[src/rtl/adbg_ahb3_pkg.sv]
// Shared types and word-size helpers for the AHB3 debug burst sequencer.
package adbg_ahb3_pkg;

  typedef enum logic [2:0] {
    StIdle,
    StWdata,
    StIssue,
    StWait,
    StRpush
  } burst_state_e;

  localparam logic [3:0] WSIZE_BYTE  = 4'd1;
  localparam logic [3:0] WSIZE_HWORD = 4'd2;
  localparam logic [3:0] WSIZE_WORD  = 4'd4;
  localparam logic [3:0] WSIZE_DWORD = 4'd8;

  // Unsupported sizes (and 8 on a 32-bit bus) fall back to the native bus width.
  function automatic logic [3:0] legal_size(input logic [3:0] size,
                                            input int unsigned data_width);
    logic [3:0] native;
    native = 4'(data_width / 8);
    case (size)
      WSIZE_BYTE, WSIZE_HWORD, WSIZE_WORD: legal_size = size;
      WSIZE_DWORD: legal_size = (data_width == 64) ? WSIZE_DWORD : native;
      default:     legal_size = native;
    endcase
  endfunction

endpackage

[src/rtl/adbg_ahb3_burst_ctrl_if.sv]
// Command, stream and BIU signals of the burst sequencer.
// ADBG_BURST_ERR_ADDR_EN adds err_addr/err_cnt.
interface adbg_ahb3_burst_ctrl_if #(
  parameter int unsigned ADDR_WIDTH = 32,
  parameter int unsigned DATA_WIDTH = 32,
  parameter int unsigned CNT_WIDTH  = 16
);
  logic                  cmd_valid;
  logic                  cmd_ready;
  logic                  cmd_rd;
  logic [ADDR_WIDTH-1:0] cmd_addr;
  logic [3:0]            cmd_word_size;
  logic [CNT_WIDTH-1:0]  cmd_count;
  logic [DATA_WIDTH-1:0] wr_data;
  logic                  wr_valid;
  logic                  wr_ready;
  logic [DATA_WIDTH-1:0] rd_data;
  logic                  rd_valid;
  logic                  rd_ready;
  logic                  busy;
  logic                  done;
  logic                  burst_err;
  logic [ADDR_WIDTH-1:0] biu_addr;
  logic [DATA_WIDTH-1:0] biu_di;
  logic                  biu_strb;
  logic                  biu_rw;
  logic [3:0]            biu_word_size;
  logic [DATA_WIDTH-1:0] biu_do;
  logic                  biu_rdy;
  logic                  biu_err;
`ifdef ADBG_BURST_ERR_ADDR_EN
  logic [ADDR_WIDTH-1:0] err_addr;
  logic [CNT_WIDTH-1:0]  err_cnt;
`endif

  // The sequencer itself.
  modport slave (
    input  cmd_valid, cmd_rd, cmd_addr, cmd_word_size, cmd_count,
    input  wr_data, wr_valid, rd_ready, biu_do, biu_rdy, biu_err,
`ifdef ADBG_BURST_ERR_ADDR_EN
    output err_addr, err_cnt,
`endif
    output cmd_ready, wr_ready, rd_data, rd_valid, busy, done, burst_err,
    output biu_addr, biu_di, biu_strb, biu_rw, biu_word_size
  );

  // Command decoder plus BIU side.
  modport master (
    output cmd_valid, cmd_rd, cmd_addr, cmd_word_size, cmd_count,
    output wr_data, wr_valid, rd_ready, biu_do, biu_rdy, biu_err,
`ifdef ADBG_BURST_ERR_ADDR_EN
    input  err_addr, err_cnt,
`endif
    input  cmd_ready, wr_ready, rd_data, rd_valid, busy, done, burst_err,
    input  biu_addr, biu_di, biu_strb, biu_rw, biu_word_size
  );

endinterface

[src/rtl/adbg_ahb3_wdata_align.sv]
// Legalises a word size and moves an LSB-justified word to the MSB end of the bus.
module adbg_ahb3_wdata_align
  import adbg_ahb3_pkg::*;
#(
  parameter int unsigned DATA_WIDTH = 32
) (
  input  logic [3:0]            size_i,
  input  logic [DATA_WIDTH-1:0] data_i,
  output logic [3:0]            size_o,
  output logic [DATA_WIDTH-1:0] data_o
);

  int unsigned shamt;

  always_comb begin
    size_o = legal_size(size_i, DATA_WIDTH);
    shamt  = DATA_WIDTH - 32'(size_o) * 8;
    data_o = data_i << shamt;
  end

endmodule

[src/rtl/adbg_ahb3_burst_ctrl.sv]
// Burst sequencer feeding the AHB3 BIU one single-word strobe per word.
// Define ADBG_BURST_ERR_ADDR_EN to add first-error address and error count outputs.
module adbg_ahb3_burst_ctrl
  import adbg_ahb3_pkg::*;
#(
  parameter int unsigned ADDR_WIDTH = 32,
  parameter int unsigned DATA_WIDTH = 32,
  parameter int unsigned CNT_WIDTH  = 16
) (
  input  logic                         biu_clk,
  input  logic                         biu_rst,
  adbg_ahb3_burst_ctrl_if.slave        bus_io
);

  burst_state_e          state_q, state_d;
  logic                  rst_done_q;
  logic                  rd_q, rd_d;
  logic [ADDR_WIDTH-1:0] addr_q, addr_d;
  logic [3:0]            size_q, size_d;
  logic [CNT_WIDTH-1:0]  count_q, count_d;
  logic [DATA_WIDTH-1:0] di_q, di_d;
  logic [DATA_WIDTH-1:0] rd_data_q, rd_data_d;
  logic                  err_q, err_d;
  logic                  done_q, done_d;
`ifdef ADBG_BURST_ERR_ADDR_EN
  logic [ADDR_WIDTH-1:0] err_addr_q, err_addr_d;
  logic [CNT_WIDTH-1:0]  err_cnt_q, err_cnt_d;
`endif

  logic                  cmd_ready;
  logic [3:0]            align_size_in, align_size;
  logic [DATA_WIDTH-1:0] align_data;

  // In idle the aligner legalises the incoming size; afterwards it aligns write data.
  assign align_size_in = (state_q == StIdle) ? bus_io.cmd_word_size : size_q;

  adbg_ahb3_wdata_align #(
    .DATA_WIDTH (DATA_WIDTH)
  ) u_align (
    .size_i (align_size_in),
    .data_i (bus_io.wr_data),
    .size_o (align_size),
    .data_o (align_data)
  );

  assign cmd_ready = rst_done_q & (state_q == StIdle);

  always_comb begin
    state_d   = state_q;
    rd_d      = rd_q;
    addr_d    = addr_q;
    size_d    = size_q;
    count_d   = count_q;
    di_d      = di_q;
    rd_data_d = rd_data_q;
    err_d     = err_q;
    done_d    = 1'b0;
`ifdef ADBG_BURST_ERR_ADDR_EN
    err_addr_d = err_addr_q;
    err_cnt_d  = err_cnt_q;
`endif
    unique case (state_q)
      StIdle: begin
        if (cmd_ready && bus_io.cmd_valid) begin
          rd_d    = bus_io.cmd_rd;
          addr_d  = bus_io.cmd_addr;
          size_d  = align_size;
          count_d = bus_io.cmd_count;
          err_d   = 1'b0;
`ifdef ADBG_BURST_ERR_ADDR_EN
          err_addr_d = '0;
          err_cnt_d  = '0;
`endif
          if (bus_io.cmd_count == '0) begin
            done_d = 1'b1;
          end else begin
            state_d = bus_io.cmd_rd ? StIssue : StWdata;
          end
        end
      end
      StWdata: begin
        if (bus_io.wr_valid) begin
          di_d    = align_data;
          state_d = StIssue;
        end
      end
      StIssue: begin
        if (bus_io.biu_rdy) begin
          state_d = StWait;
        end
      end
      StWait: begin
        if (bus_io.biu_rdy) begin
          err_d   = err_q | bus_io.biu_err;
          addr_d  = addr_q + ADDR_WIDTH'(size_q);
          count_d = count_q - CNT_WIDTH'(1);
`ifdef ADBG_BURST_ERR_ADDR_EN
          if (bus_io.biu_err) begin
            if (!err_q) err_addr_d = addr_q;
            if (err_cnt_q != '1) err_cnt_d = err_cnt_q + CNT_WIDTH'(1);
          end
`endif
          if (rd_q) begin
            rd_data_d = bus_io.biu_do;
            state_d   = StRpush;
          end else if (count_d != '0) begin
            state_d = StWdata;
          end else begin
            state_d = StIdle;
            done_d  = 1'b1;
          end
        end
      end
      StRpush: begin
        if (bus_io.rd_ready) begin
          if (count_q != '0) begin
            state_d = StIssue;
          end else begin
            state_d = StIdle;
            done_d  = 1'b1;
          end
        end
      end
      default: state_d = StIdle;
    endcase
  end

  always_ff @(posedge biu_clk or posedge biu_rst) begin
    if (biu_rst) begin
      state_q    <= StIdle;
      rst_done_q <= 1'b0;
      rd_q       <= 1'b0;
      addr_q     <= '0;
      size_q     <= '0;
      count_q    <= '0;
      di_q       <= '0;
      rd_data_q  <= '0;
      err_q      <= 1'b0;
      done_q     <= 1'b0;
`ifdef ADBG_BURST_ERR_ADDR_EN
      err_addr_q <= '0;
      err_cnt_q  <= '0;
`endif
    end else begin
      state_q    <= state_d;
      rst_done_q <= 1'b1;
      rd_q       <= rd_d;
      addr_q     <= addr_d;
      size_q     <= size_d;
      count_q    <= count_d;
      di_q       <= di_d;
      rd_data_q  <= rd_data_d;
      err_q      <= err_d;
      done_q     <= done_d;
`ifdef ADBG_BURST_ERR_ADDR_EN
      err_addr_q <= err_addr_d;
      err_cnt_q  <= err_cnt_d;
`endif
    end
  end

  assign bus_io.cmd_ready     = cmd_ready;
  assign bus_io.wr_ready      = (state_q == StWdata);
  assign bus_io.rd_valid      = (state_q == StRpush);
  assign bus_io.rd_data       = rd_data_q;
  assign bus_io.busy          = (state_q != StIdle);
  assign bus_io.done          = done_q;
  assign bus_io.burst_err     = err_q;
  assign bus_io.biu_addr      = addr_q;
  assign bus_io.biu_di        = di_q;
  assign bus_io.biu_strb      = (state_q == StIssue) & bus_io.biu_rdy;
  assign bus_io.biu_rw        = rd_q;
  assign bus_io.biu_word_size = size_q;
`ifdef ADBG_BURST_ERR_ADDR_EN
  assign bus_io.err_addr      = err_addr_q;
  assign bus_io.err_cnt       = err_cnt_q;
`endif

endmodule

[src/flat_wrapper.sv]
// flat-port wrapper written by rule: the top's interface ports become plain ports
module adbg_ahb3_burst_ctrl_flat import adbg_ahb3_pkg::*;
#(
  parameter int unsigned ADDR_WIDTH = 32,
  parameter int unsigned DATA_WIDTH = 32,
  parameter int unsigned CNT_WIDTH  = 16
)
  (biu_clk, biu_rst, bus_io_cmd_valid, bus_io_cmd_rd, bus_io_cmd_addr, bus_io_cmd_word_size, bus_io_cmd_count, bus_io_wr_data, bus_io_wr_valid, bus_io_rd_ready, bus_io_biu_do, bus_io_biu_rdy, bus_io_biu_err, bus_io_cmd_ready, bus_io_wr_ready, bus_io_rd_data, bus_io_rd_valid, bus_io_busy, bus_io_done, bus_io_burst_err, bus_io_biu_addr, bus_io_biu_di, bus_io_biu_strb, bus_io_biu_rw, bus_io_biu_word_size);
  adbg_ahb3_burst_ctrl_if #(.ADDR_WIDTH(ADDR_WIDTH), .DATA_WIDTH(DATA_WIDTH), .CNT_WIDTH(CNT_WIDTH)) bus_io_i ();
  input  logic biu_clk;
  input  logic biu_rst;
  input wire logic [$bits(bus_io_i.cmd_valid)-1:0] bus_io_cmd_valid;
  input wire logic [$bits(bus_io_i.cmd_rd)-1:0] bus_io_cmd_rd;
  input wire logic [$bits(bus_io_i.cmd_addr)-1:0] bus_io_cmd_addr;
  input wire logic [$bits(bus_io_i.cmd_word_size)-1:0] bus_io_cmd_word_size;
  input wire logic [$bits(bus_io_i.cmd_count)-1:0] bus_io_cmd_count;
  input wire logic [$bits(bus_io_i.wr_data)-1:0] bus_io_wr_data;
  input wire logic [$bits(bus_io_i.wr_valid)-1:0] bus_io_wr_valid;
  input wire logic [$bits(bus_io_i.rd_ready)-1:0] bus_io_rd_ready;
  input wire logic [$bits(bus_io_i.biu_do)-1:0] bus_io_biu_do;
  input wire logic [$bits(bus_io_i.biu_rdy)-1:0] bus_io_biu_rdy;
  input wire logic [$bits(bus_io_i.biu_err)-1:0] bus_io_biu_err;
  output wire logic [$bits(bus_io_i.cmd_ready)-1:0] bus_io_cmd_ready;
  output wire logic [$bits(bus_io_i.wr_ready)-1:0] bus_io_wr_ready;
  output wire logic [$bits(bus_io_i.rd_data)-1:0] bus_io_rd_data;
  output wire logic [$bits(bus_io_i.rd_valid)-1:0] bus_io_rd_valid;
  output wire logic [$bits(bus_io_i.busy)-1:0] bus_io_busy;
  output wire logic [$bits(bus_io_i.done)-1:0] bus_io_done;
  output wire logic [$bits(bus_io_i.burst_err)-1:0] bus_io_burst_err;
  output wire logic [$bits(bus_io_i.biu_addr)-1:0] bus_io_biu_addr;
  output wire logic [$bits(bus_io_i.biu_di)-1:0] bus_io_biu_di;
  output wire logic [$bits(bus_io_i.biu_strb)-1:0] bus_io_biu_strb;
  output wire logic [$bits(bus_io_i.biu_rw)-1:0] bus_io_biu_rw;
  output wire logic [$bits(bus_io_i.biu_word_size)-1:0] bus_io_biu_word_size;
  assign bus_io_i.cmd_valid = bus_io_cmd_valid;
  assign bus_io_i.cmd_rd = bus_io_cmd_rd;
  assign bus_io_i.cmd_addr = bus_io_cmd_addr;
  assign bus_io_i.cmd_word_size = bus_io_cmd_word_size;
  assign bus_io_i.cmd_count = bus_io_cmd_count;
  assign bus_io_i.wr_data = bus_io_wr_data;
  assign bus_io_i.wr_valid = bus_io_wr_valid;
  assign bus_io_i.rd_ready = bus_io_rd_ready;
  assign bus_io_i.biu_do = bus_io_biu_do;
  assign bus_io_i.biu_rdy = bus_io_biu_rdy;
  assign bus_io_i.biu_err = bus_io_biu_err;
  assign bus_io_cmd_ready = bus_io_i.cmd_ready;
  assign bus_io_wr_ready = bus_io_i.wr_ready;
  assign bus_io_rd_data = bus_io_i.rd_data;
  assign bus_io_rd_valid = bus_io_i.rd_valid;
  assign bus_io_busy = bus_io_i.busy;
  assign bus_io_done = bus_io_i.done;
  assign bus_io_burst_err = bus_io_i.burst_err;
  assign bus_io_biu_addr = bus_io_i.biu_addr;
  assign bus_io_biu_di = bus_io_i.biu_di;
  assign bus_io_biu_strb = bus_io_i.biu_strb;
  assign bus_io_biu_rw = bus_io_i.biu_rw;
  assign bus_io_biu_word_size = bus_io_i.biu_word_size;
  adbg_ahb3_burst_ctrl #(.ADDR_WIDTH(ADDR_WIDTH), .DATA_WIDTH(DATA_WIDTH), .CNT_WIDTH(CNT_WIDTH)) u_core (.biu_clk(biu_clk), .biu_rst(biu_rst), .bus_io(bus_io_i));
endmodule
[config.mk]
export PLATFORM = asap7
export DESIGN_NAME = adbg_ahb3_burst_ctrl_flat
export DESIGN_NICKNAME = d
export VERILOG_FILES = /design/src/rtl/adbg_ahb3_pkg.sv /design/src/rtl/adbg_ahb3_burst_ctrl_if.sv /design/src/rtl/adbg_ahb3_wdata_align.sv /design/src/rtl/adbg_ahb3_burst_ctrl.sv /design/src/flat_wrapper.sv
export SDC_FILE = /design/constraint.sdc
export NUM_CORES = 1
export LEC_CHECK = 0
export BUFFER_PORTS_ARGS = -buffer_cell BUFx2_ASAP7_75t_R
export CORE_MARGIN = 1.2
export CORE_UTILIZATION = 30
export CORNER = TC
export CTS_CLUSTER_SIZE = 20
export DETAILED_ROUTE_END_ITERATION = 10
export PLACE_DENSITY = 0.64
export SLEW_MARGIN = 20
export SYNTH_ARGS = -nofsm -noshare
export SYNTH_HDL_FRONTEND = slang
export SYNTH_SLANG_ARGS = --single-unit
export TNS_END_PERCENT = 100
[constraint.sdc]
# times in ps, capacitances in fF
create_clock -name biu_clk -period 340 [get_ports biu_clk]
set_input_delay 17 -clock biu_clk [delete_from_list [all_inputs] [get_ports biu_clk]]
set_output_delay 17 -clock biu_clk [all_outputs]
set_load 1 [all_outputs]
Yosys cells after proc, flatten, opt, wreduce, memory -nomap -nowiden:

Cells that the tools add are included.

* register bits after elaboration: 123
* input bits: 124
* output and inout port bits: 108
* logic and storage cells: 73

* add/subtract/negate cells: 3
* equality and inequality tests: 13
* shifts and indexed selects: 1
* muxes and demuxes: 30
* bitwise logic cells: 3
* reduce and logical (&&, ||, !) cells: 13

Operators with widths (count)
* 2-to-1 mux 32 bit: 2
* one-hot mux 32 bit (2 select lines): 1
* adder 32 x 4 -> 32 bit: 1
* 2-to-1 mux 16 bit: 2
* one-hot mux 16 bit (2 select lines): 1
* nonzero test 16 bit: 2
* << shifter 32 x 32 -> 32 bit: 1
* 2-to-1 mux 3 bit: 7
* zero test 16 bit: 1
* subtractor 16 x 1 -> 16 bit (second input constant): 1
* one-hot mux 3 bit (5 select lines): 1
* inequality test 2 bit (second input constant): 6
* 2-to-1 mux 1 bit: 10
* 2-to-1 mux 4 bit: 2
* subtractor 6 x 7 -> 8 bit (first input constant): 1
* == test 3 x 2 -> 1 bit (second input constant): 2
* AND reduction 3 bit: 2
* AND reduction 6 bit: 1
* == test 4 x 1 -> 1 bit (second input constant): 1
* == test 4 x 2 -> 1 bit (second input constant): 1
* == test 4 x 3 -> 1 bit (second input constant): 1
* 2-to-1 mux 2 bit: 2
* AND reduction 2 bit: 2
* == test 3 x 1 -> 1 bit (second input constant): 1
* 10 further kinds: 11

Depth between registers and ports, before layout:

Gate-level depths: netlist of the first run.

* depth in word-level cells: 7
* gate-level depth with buffers: 10
* depth with buffers taken out: 7

Cells and area by module:

A second synthesis of the first run with hierarchy kept.

* cell total of the unflattened synthesis: 762
* area total of the unflattened synthesis: 104.568 µm²

By module, submodules not included
* adbg_ahb3_burst_ctrl: instances 1, cells each 697, area each 98.269 µm², sequential area each 46.627 µm²
* adbg_ahb3_wdata_align: instances 1, cells each 65, area each 6.299 µm², sequential area each 0.000 µm²

Worst setup path before layout of the first run:

OpenSTA, ideal clock, no wires.

* kind: reg-to-reg
* start point: register u_core.addr_q[1] (netlist: u_core.bus_io.biu_addr[1])
* end point: register u_core.addr_q[12] (netlist: u_core.bus_io.biu_addr[12])
* library setup time: 28.6 ps
* arrival: 335.8 ps
* required time: 311.4 ps
* slack: -24.4 ps
* cell stages (with the launch flop): 10
* path buffers: 2
* period minus slack after synthesis: 364.4 ps
* cells stage by stage: DFFASRHQNx1 > INVx1 > FAx1 > MAJx2 > OR3x1 > BUFx2 > BUFx2 > OR3x1 > AO21x1 > AOI22x1

* cells in the longest elaborated chain, start to end: 3

Ends and longest elaborated chain
* start, declared: RTL line adbg_ahb3_burst_ctrl.sv:18 `logic [ADDR_WIDTH-1:0] addr_q, addr_d;`
* start signal, assigned: RTL line adbg_ahb3_burst_ctrl.sv:148 `addr_q <= addr_d;`
* adder 32 x 4 -> 32 bit: RTL line adbg_ahb3_burst_ctrl.sv:95 `addr_d = addr_q + ADDR_WIDTH'(size_q);`
* 2-to-1 mux 32 bit: RTL line adbg_ahb3_burst_ctrl.sv:93 `if (bus_io.biu_rdy) begin`
* one-hot mux 32 bit (2 select lines): RTL line adbg_ahb3_burst_ctrl.sv:62 `unique case (state_q)`

Every way passes these cells. The select of a mux whose other input is x is not followed.
A chain may end at the register's enable or synchronous reset.

Worst setup path after layout of the first run:

* start point: register u_core.addr_q[0] (netlist: u_core.bus_io.biu_addr[0])
* end point: register u_core.addr_q[20] (netlist: u_core.bus_io.biu_addr[20])

Same word-level chain as after synthesis.

==> results.json, run 1 <==
{
  "status": "finished, final reports clean",
  "gr-total-overflow": 0,
  "dr.pass1.iters": 4,
  "final-hold-violation-count": 0,
  "fin_cells": 1639,
  "fin_crit_sh_pct": 99.8,
  "peakVddDrop_v": 0.00462,
  "worst_pin_slew_ps": 138,
  "htree_levels": 4,
  "cts_made_buffers": 17,
  "cts_num_sinks": 122,
  "nNetsFinal": 1615,
  "ys_top_cells_by_area": "DFFASRHQNx1 43%, AO21x1 8.1%, INVx1 5.9%",
  "num_vias": 10779,
  "p_leak_nw": 125,
  "reg2reg_depth": 9,
  "ys_ff_latch": 122,
  "max_slew_margin_pct": 57.0,
  "tns_ps": 0,
  "io-pin-count": 232,
  "drtIter0Drc": 176,
  "netlist.area_leader.share_pct": 43.5,
  "max_stage_delay_ps": 63,
  "drt-m2-wl_mm": 1.27,
  "setup_viol_count_final": 0,
  "gp_congestion": 0.569,
  "critPathCaptureType": "flop",
  "fp.dieW_um": 21.2,
  "cap_violations": 0,
  "crit_type": "flop to flop",
  "slowest_stage": "DFFASRHQNx1",
  "viasPerCell": 6.58,
  "cts_tree": "built",
  "die_h_um": 21.2,
  "crit-reg2reg-launch": "u_core.bus_io.biu_addr[0]$_DFFE_PP0P_",
  "core_um2": 350,
  "pre_cts_slack_ps": -5.92,
  "power.density_nw_per_um2": 18400,
  "ys_warn_count": 1,
  "syn_avg_cell_area_um2": 0.134,
  "drive_gt1_share_pct": 51.8,
  "synth.distinct_cells": 42,
  "hold_start": "bus_io_cmd_addr[11]",
  "hold_depth": 5,
  "root_buffer": "BUFx4",
  "synth_area_um2": 106,
  "route.m4.wl_um": 400,
  "totalWireLength_mm": 3.42,
  "finalClockSkew_ps": 5.04,
  "cp-start-kind": "flop",
  "yosys.area.top_type": "DFFASRHQNx1",
  "rsz0062_at_grt": "true",
  "num_antenna_cells": 0,
  "synthToLayoutAreaGrowth_pct": 52.8,
  "portBuffers": 230,
  "reg2reg_slack_ps": 0.5,
  "grt_pass1_vias": 9751,
  "route.m3.wl_mm": 1.63,
  "cp.arrival_ps": 406,
  "dieArea_um2": 451,
  "dp.cells": 1283,
  "r2r-end": "u_core.bus_io.biu_addr[20]$_DFFE_PP0P_",
  "crit_fanout": 13,
  "fmax_ghz": 2.95,
  "path_buf_inv": 2,
  "fin_ws_ps": 0.522,
  "required_ps": 407,
  "dp_hpwl_mm": 2.36,
  "path_clk_slew_ps": 14,
  "path_cells": "NOR2x1 -> FAx1 -> MAJx2 -> OR3x1 -> BUFx6f -> OR4x1 -> AOI21x1 -> OA222x2 -> BUFx3",
  "grt_pass1_wl_mm": 5.19,
  "grt_usage_pct": 8.97,
  "post_drt_wl_per_cell_um": 2.09,
  "fillers": 1700,
  "grt_start_max_net_pins": 45,
  "syn_inst": 797,
  "drtAntennaViolNets": 0,
  "yosysSeqAreaShare_pct": 43.5,
  "min_to": "u_core.bus_io.biu_addr[11]$_DFFE_PP0P_",
  "fin_crit_ps": 339,
  "cts_buffer_depth": 2,
  "cp_top_family": "simple AND/OR/NAND/NOR gates",
  "start_util_pct": 30.4,
  "hp-class": "input pin to flop",
  "drcViolationCount": 0,
  "worstSkewPairLatency_ps": 85,
  "placementRows": 69,
  "maxSlewViolCount": 0
}
-- layer usage --
| layer | track usage [%] | vias up |
|---|---|---|
| M3 | 17.4 | 808 |
| M6 | 0 | 0 |
| M5 | 2.54 | 2 |
| M2 | 20.9 | 5804 |
| M4 | 3.06 | 134 |
| M7 | 0 | - |
| M1 | - | 4031 |
-- cell usage after synthesis --
cell and n:
OR2x2 16, OAI21x1 20, AOI22x1 11, NAND2x1 24, OR4x1 16, BUFx2 45, OA211x2 23, BUFx6f 4
OR5x1 9, MAJx2 1, AND4x1 30, AO21x1 99, AND2x2 23, OR4x2 1, INVx1 144, AO32x1 9
NOR3x1 1, OR3x1 33, AOI211x1 2, AOI221x1 1, OA31x2 1, AND4x2 1, OA21x2 61, AND2x4 1
INVx6 1, NOR2x1 15, BUFx3 4, AND3x4 1, AO221x1 6, FAx1 2, AND3x1 14, TIEHIx1 1
DFFASRHQNx1 122, XNOR2x2 3, AO22x1 14, XOR2x2 1, OA222x2 3, AND5x1 5, TIELOx1 1, AOI21x1 13
OAI22x1 12, OA22x2 3
-- tightest hold or removal path: cells and delay by family --
family	cells	cell delay, ps
AO/OA/AOI/OAI	3	55
buffers and inverters	2	32
-- worst max-delay path by stage --
stage | from | end | slack (ps) | depth (start not counted)
after global routing | u_core.bus_io.biu_addr[0]$_DFFE_PP0P_ | u_core.bus_io.biu_addr[20]$_DFFE_PP0P_ | -8 | 9
final | u_core.bus_io.biu_addr[0]$_DFFE_PP0P_ | u_core.bus_io.biu_addr[20]$_DFFE_PP0P_ | 0.5 | 9
after global placement | u_core.bus_io.biu_word_size[0]$_DFFE_PP0P_ | u_core.bus_io.biu_addr[14]$_DFFE_PP0P_ | 2 | 8
after detailed placement | u_core.bus_io.biu_word_size[0]$_DFFE_PP0P_ | u_core.bus_io.biu_addr[14]$_DFFE_PP0P_ | -6 | 8
after floorplan | u_core.bus_io.biu_word_size[0]$_DFFE_PP0P_ | u_core.bus_io.biu_addr[31]$_DFFE_PP0P_ | -12 | 8
after CTS | u_core.state_q[0]$_DFFE_PP0P_ | u_core.bus_io.biu_di[11]$_DFFE_PP0P_ | 4 | 9
-- layout by cell type, fill, tap and decap left out, types with 12 or more instances in the layout --
master and instances:
AO21x1 99, AO22x1 14, OA21x2 61, OAI22x1 12
BUFx10 19, AOI21x1 13, AND2x2 22, BUFx3 40
AND3x1 14, AND4x1 30, OR2x2 16, TIEHIx1 123
OAI21x1 20, NAND2x1 23, OA211x2 23, OR3x1 33
BUFx2 552, DFFASRHQNx1 122, OR4x1 16, INVx1 142
NOR2x1 15
-- report_power, final --
group          switching, mW  internal (mW)
registers              0.144          0.723
logic                  0.778          0.870
clock network          0.178          0.299
-- cells by family (layout without fill, tap and decap cells) --
logic type                 Yosys count  after routing  synth area share (%)
and+or+nand+nor                    190            190                  16.9
other                                2            124                0.0822
xor gates and xnor gates             4              4                 0.603
adders and majority gates            3              3                 0.507
DFF                                122            122                  43.5
buffers and inverters              198            780                  9.99
AOI/OAI and AO/OA                  278            278                  28.4
-- metrics by stage --
| step | area [um2] | hold slack (ps) | utilization (%) | power [mW] |
|---|---|---|---|---|
| final | 163 | 4.75 | 46.5 | 2.99 |
| after global routing | 163 | 0.00859 | 46.5 | 3.11 |
| after CTS | 158 | -28.9 | 45.2 | 2.97 |
| after detailed placement | 133 | 44.2 | 38.1 | 2.32 |
| after global placement | 133 | 44.1 | 38.1 | 2.31 |
| after floorplan | 112 | 24.8 | - | 1.91 |
-- final cells by class --
type	count	area (um2)	share of cell area (%)
Clock inverter	4	0.321	0.197
Tie cell	124	5.42	3.33
Clock buffer	27	4.97	3.06
Multi-Input combinational cell	475	49.6	30.5
Timing Repair Buffer	604	45.6	28.1
Tap cell	138	4.02	2.47
Inverter	145	6.46	3.97
Sequential cell	122	46.2	28.4
-- sequential cells by signal, indices dropped and copies added (netlist names) --
signal	flops
u_core.bus_io.biu_addr	32
u_core.bus_io.biu_di	32
u_core.bus_io.biu_rw	1
u_core.bus_io.biu_word_size	3
u_core.bus_io.burst_err	1
u_core.bus_io.done	1
u_core.bus_io.rd_data	32
u_core.count_q	16
u_core.rst_done_q	1
u_core.state_q	3
-- timing repair --
item | in CTS | in global routing
setup buffers | 1 | 2
endpoints found under the setup margin | 3 | 32
hold endpoints to repair | 161 | 41
gates resized for setup | 0 | 7
hold buffers | 265 | 57
pin swaps | 1 | 1
No activity file was read; power rests on OpenSTA's default activity.
==> run 2: changes to the inputs <==
MAX_ROUTING_LAYER = M5   (was default)
PLACE_DENSITY = 0.63   (was 0.64)
==> run 2 against run 1 <==
Utilization up 0.096 points. Maximum frequency grew 1.5%. First-iteration DRC count is 13% higher. Sequential share of layout area shrank 0.059 points. Via count fell by 0.74%. Register-to-register slack gained 5 ps. Clock skew rose by 2.3 ps. Worst setup slack improved by 5.0 ps. Cell area grew 0.21%. Clock power shrank 5.7%. Global-route usage increased by 2.7 points.
==> results.json, run 2 (synthesized netlist as in run 1, its figures left out) <==
{
  "core_um2": 350,
  "cts_buffer_depth": 2,
  "dr.pass1.iters": 4,
  "num_vias": 10699,
  "crit_fanout": 15,
  "hp-class": "input pin to flop",
  "required_ps": 405,
  "grt_pass1_vias": 9848,
  "fin_ws_ps": 5.57,
  "drtIter0Drc": 199,
  "status": "finished, final reports clean",
  "final_cell_mix": "543 x BUFx2, 141 x INVx1, 123 x TIEHIx1, 122 x DFFASRHQNx1, 99 x AO21x1",
  "viasPerCell": 6.53,
  "rsz0062_at_grt": "true",
  "root_buffer": "BUFx4",
  "post_drt_wl_per_cell_um": 2.09,
  "cts_tree": "built",
  "dieArea_um2": 451,
  "switching_power_mw": 1.14,
  "clockPowerShare_pct": 15.1,
  "htree_levels": 4,
  "start_util_pct": 30.4,
  "use_m4_pct": 2.67,
  "portBuffers": 230,
  "fp.dieW_um": 21.2,
  "drcViolationCount": 0,
  "cts_made_buffers": 17,
  "critPathCaptureType": "flop",
  "crit_type": "flop to flop",
  "gp_congestion": 0.619,
  "use_m3_pct": 17.6,
  "grt_use_m2_pct": 21.2,
  "fin_crit_ps": 334,
  "maxSlewViolCount": 0,
  "cp.arrival_ps": 400,
  "final-hold-violation-count": 0,
  "fin_crit_sh_pct": 98.4,
  "cts_num_sinks": 122,
  "placementRows": 69,
  "fmax_ghz": 2.99,
  "grt_pass1_wl_mm": 5.20,
  "drtAntennaViolNets": 0,
  "drive_gt1_share_pct": 51.8,
  "pre_cts_slack_ps": 1.12,
  "nNetsFinal": 1613,
  "power_mw": 2.97,
  "cp-start-kind": "flop",
  "layout_commonest_cell": "BUFx2",
  "path_clk_slew_ps": 19,
  "max_slew_margin_pct": 45.3,
  "p_leak_nw": 125,
  "p_int_mw": 1.83,
  "peakVddDrop_v": 0.00454,
  "die_h_um": 21.2,
  "dp_hpwl_mm": 2.35,
  "setup_viol_count_final": 0,
  "io-pin-count": 232,
  "seqPwrFrac_pct": 29.1,
  "num_antenna_cells": 0,
  "top_usage_layer": "M2",
  "cap_violations": 0,
  "finalClockSkew_ps": 7.36,
  "grt_start_max_net_pins": 47,
  "p_sw_share_pct": 38.2,
  "totalWireLength_mm": 3.42,
  "gr-total-overflow": 0,
  "grt_usage_pct": 11.6,
  "worstSkewPairLatency_ps": 86,
  "synthToLayoutAreaGrowth_pct": 53.2,
  "power.density_nw_per_um2": 18200,
  "p_comb_share_pct": 55.8,
  "worst_pin_slew_ps": 175
}
-- run 2: cell types whose count changed in the layout (fill, tap and decap cells not counted), moves of 2 or more --
cell / change
INVx6: +2
INVx3: -2
BUFx8: -5
INVx4: +6
BUFx2: -9
CKINVDCx5p33: +3
BUFx6f: +3
BUFx10: -2
-- run 2: routing by layer --
metal,wire [um],up-vias
M6,0,0
M5,100,0
M1,-,4031
M3,1660,760
M2,1320,5790
M7,0,-
M4,343,118
-- run 2: critical path, cell delays in order (launching register included) --
cell         delay [ps]
DFFASRHQNx1          70
INVx2                19
FAx1                 23
MAJx2                34
OR3x1                32
BUFx6f               25
OR5x1                50
XNOR2x2              30
AO221x1              24
-- run 2: cell type report --
class | count | area [um2]
Fill cell | 1748 | 187
Inverter | 145 | 6.47
Multi-Input combinational cell | 476 | 49.6
Clock buffer | 18 | 3.54
Tap cell | 138 | 4.02
Timing Repair Buffer | 601 | 45.7
Tie cell | 124 | 5.42
Clock inverter | 14 | 2.00
Sequential cell | 122 | 46.2
-- run 2: what timing repair did --
item,CTS,global route
endpoints found under the hold margin,151,33
gates cloned,0,1
hold buffers,265,48
setup endpoints to repair,1,35
setup buffers,0,5
gates resized for setup,0,6
pin swaps,2,4
-- run 2: worst paths after layout --
path / slack, ps / end / cells past startpoint / from
max: 6 / u_core.bus_io.biu_addr[14]$_DFFE_PP0P_ / 8 / u_core.bus_io.biu_addr[1]$_DFFE_PP0P_
min: 3 / u_core.bus_io.biu_di[12]$_DFFE_PP0P_ / 5 / bus_io_wr_data[12]
max reg2reg: 6 / u_core.bus_io.biu_addr[14]$_DFFE_PP0P_ / 8 / u_core.bus_io.biu_addr[1]$_DFFE_PP0P_
min reg2reg: 62 / u_core.bus_io.biu_addr[1]$_DFFE_PP0P_ / 1 / u_core.bus_io.biu_addr[1]$_DFFE_PP0P_
max in group asynchronous: 242 / u_core.bus_io.biu_rw$_DFFE_PP0P_ / 6 / biu_rst
min in group asynchronous: 11 / u_core.bus_io.biu_word_size[2]$_DFFE_PP0P_ / 6 / biu_rst
-- run 2: power by group through the flow --
stage | logic [mW] | clock network [mW] | registers [mW]
after floorplan | 1.05 | 0 | 0.860
after global placement | 1.45 | 0 | 0.868
after detailed placement | 1.46 | 0 | 0.871
after CTS | 1.63 | 0.457 | 0.861
after global routing | 1.74 | 0.472 | 0.876
final | 1.66 | 0.450 | 0.864
-- run 2: stage by stage --
| stage | hold slack, ps | cell area, um2 | TNS (ps) | util, % | std cells |
|---|---|---|---|---|---|
| floorplan | 24.8 | 112 | -21.3 | - | 919 |
| global placement | 43.7 | 134 | 0 | 38.3 | 1287 |
| detailed placement | 44.0 | 134 | 0 | 38.3 | 1287 |
| CTS | -28.4 | 159 | 0 | 45.4 | 1584 |
| global route | 0.231 | 163 | -4.53 | 46.6 | 1638 |
| finish | 3.28 | 163 | 0 | 46.6 | 1638 |
==> run 3: changes to the inputs <==
RECOVER_POWER = 50   (was default)
==> run 3 against run 2 <==
Critical path depth unchanged. First-iteration DRC count decreased by 6.5%. Maximum frequency about the same. Sequential cell count unchanged. Clock power about the same. Highest routed layer unchanged. Cell area decreased by 0.11%. Utilization decreased by 0.050 points. Power about the same. Sequential share of layout area about the same. Register-to-register slack about the same. Global-route usage unchanged. Die area unchanged.
==> results.json, run 3 (synthesized netlist as in run 1, its figures left out) <==
{
  "fp.dieW_um": 21.2,
  "max_slew_margin_pct": 37.4,
  "worst_pin_slew_ps": 200,
  "reg2reg_depth": 8,
  "crit-reg2reg-launch": "u_core.bus_io.biu_addr[1]$_DFFE_PP0P_",
  "drive_gt1_share_pct": 51.7,
  "finalClockSkew_ps": 7.44,
  "portBuffers": 230,
  "crit_fanout": 15,
  "worstSkewPairLatency_ps": 86,
  "gp_congestion": 0.619,
  "route.m4.wl_um": 347,
  "drcViolationCount": 0,
  "start_util_pct": 30.4,
  "cts_num_sinks": 122,
  "cts_buffer_depth": 2,
  "crit_start": "u_core.bus_io.biu_addr[1]$_DFFE_PP0P_",
  "fin_crit_sh_pct": 98.5,
  "cp-start-kind": "flop",
  "num_vias": 10739,
  "hold_depth": 5,
  "maxSlewViolCount": 0,
  "crit_type": "flop to flop",
  "pre_cts_slack_ps": 1.12,
  "critPathCaptureType": "flop",
  "dpl_cell_area_um2": 134,
  "hold_start": "bus_io_wr_data[12]",
  "grt_pass1_wl_mm": 5.20,
  "grt_usage_pct": 11.6,
  "peakVddDrop_v": 0.00454,
  "cp.arrival_ps": 400,
  "post_drt_wl_per_cell_um": 2.09,
  "cts_tree": "built",
  "viasPerCell": 6.56,
  "drtIter0Drc": 186,
  "status": "finished, final reports clean",
  "gr-total-overflow": 0,
  "io-pin-count": 232,
  "fin_ws_ps": 5.26,
  "grt_pass1_vias": 9848,
  "core_um2": 350,
  "fmax_ghz": 2.99,
  "path_clk_slew_ps": 20,
  "dr.pass1.iters": 4,
  "layout_commonest_cell": "BUFx2",
  "route.m3.wl_mm": 1.66,
  "htree_levels": 4,
  "final-hold-violation-count": 0,
  "root_buffer": "BUFx4",
  "fin_crit_ps": 335,
  "placementRows": 69,
  "grt_start_max_net_pins": 47,
  "dp_hpwl_mm": 2.35,
  "cts_made_buffers": 17,
  "nNetsFinal": 1613,
  "drt-m2-wl_mm": 1.32,
  "dp.cells": 1287,
  "dieArea_um2": 451,
  "rsz0062_at_grt": "true",
  "hp-class": "input pin to flop",
  "final_area_um2": 163,
  "fin_cells": 1638,
  "power_mw": 2.97,
  "cap_violations": 0,
  "p_leak_nw": 124,
  "synthToLayoutAreaGrowth_pct": 53.0,
  "die_h_um": 21.2,
  "totalWireLength_mm": 3.43,
  "power.density_nw_per_um2": 18200,
  "drtAntennaViolNets": 0,
  "final_cell_mix": "545 x BUFx2, 142 x INVx1, 123 x TIEHIx1, 122 x DFFASRHQNx1, 99 x AO21x1",
  "setup_viol_count_final": 0,
  "required_ps": 405,
  "num_antenna_cells": 0
}
run 3: per-layer routing:
metal	vias up	GRT usage, %	part of all wire, %
M1	4031	-	-
M2	5790	21.2	38
M3	794	17.6	48
M4	124	2.67	10
M5	0	2.17	2.9
M6	0	-	0
M7	-	-	0
run 3: cell type report:
class,instances,area [um2]
Clock inverter,14,2.00
Sequential cell,122,46.2
Inverter,145,6.44
Tie cell,124,5.42
Timing Repair Buffer,601,45.5
Clock buffer,18,3.54
Tap cell,138,4.02
Multi-Input combinational cell,476,49.6
Fill cell,1749,187
run 3: final timing paths:
path	endpoint	slack (ps)
worst max-delay path	u_core.bus_io.biu_addr[14]$_DFFE_PP0P_	5
worst min-delay path	u_core.bus_io.biu_di[12]$_DFFE_PP0P_	4
worst max register to register	u_core.bus_io.biu_addr[14]$_DFFE_PP0P_	5
worst min register to register	u_core.bus_io.biu_addr[1]$_DFFE_PP0P_	62
max in group asynchronous	u_core.bus_io.rd_data[1]$_DFFE_PP0P_	227
min in group asynchronous	u_core.bus_io.rd_data[0]$_DFFE_PP0P_	56
run 3: where the power goes:
group | switching [mW] | total, mW | internal, mW | leakage (nW)
logic | 0.782 | 1.65 | 0.872 | 95.5
clock network | 0.211 | 0.450 | 0.238 | 6.95
registers | 0.142 | 0.864 | 0.722 | 21.8
total | 1.14 | 2.97 | 1.83 | 124
run 3: worst max-delay path: stages, from the launching register on:
cell	delay, ps
DFFASRHQNx1	70
INVx2	19
FAx1	23
MAJx2	34
OR3x1	32
BUFx6f	25
OR5x1	50
XNOR2x2	30
AO221x1	24
run 3: metrics by stage:
stage | TNS [ps] | hold slack (ps) | util (%)
final | 0 | 3.62 | 46.5
after global routing | -4.53 | 0.231 | 46.5
after CTS | 0 | -28.4 | 45.4
after detailed placement | 0 | 44.0 | 38.3
after global placement | 0 | 43.7 | 38.3
after floorplan | -21.3 | 24.8 | -
run 3: timing repair:
action	CTS	global route
setup endpoints to repair	1	35
gates cloned	0	1
hold buffers	265	48
setup buffers	0	5
endpoints found under the hold margin	151	33
gates resized for setup	0	6
pin swaps	2	4
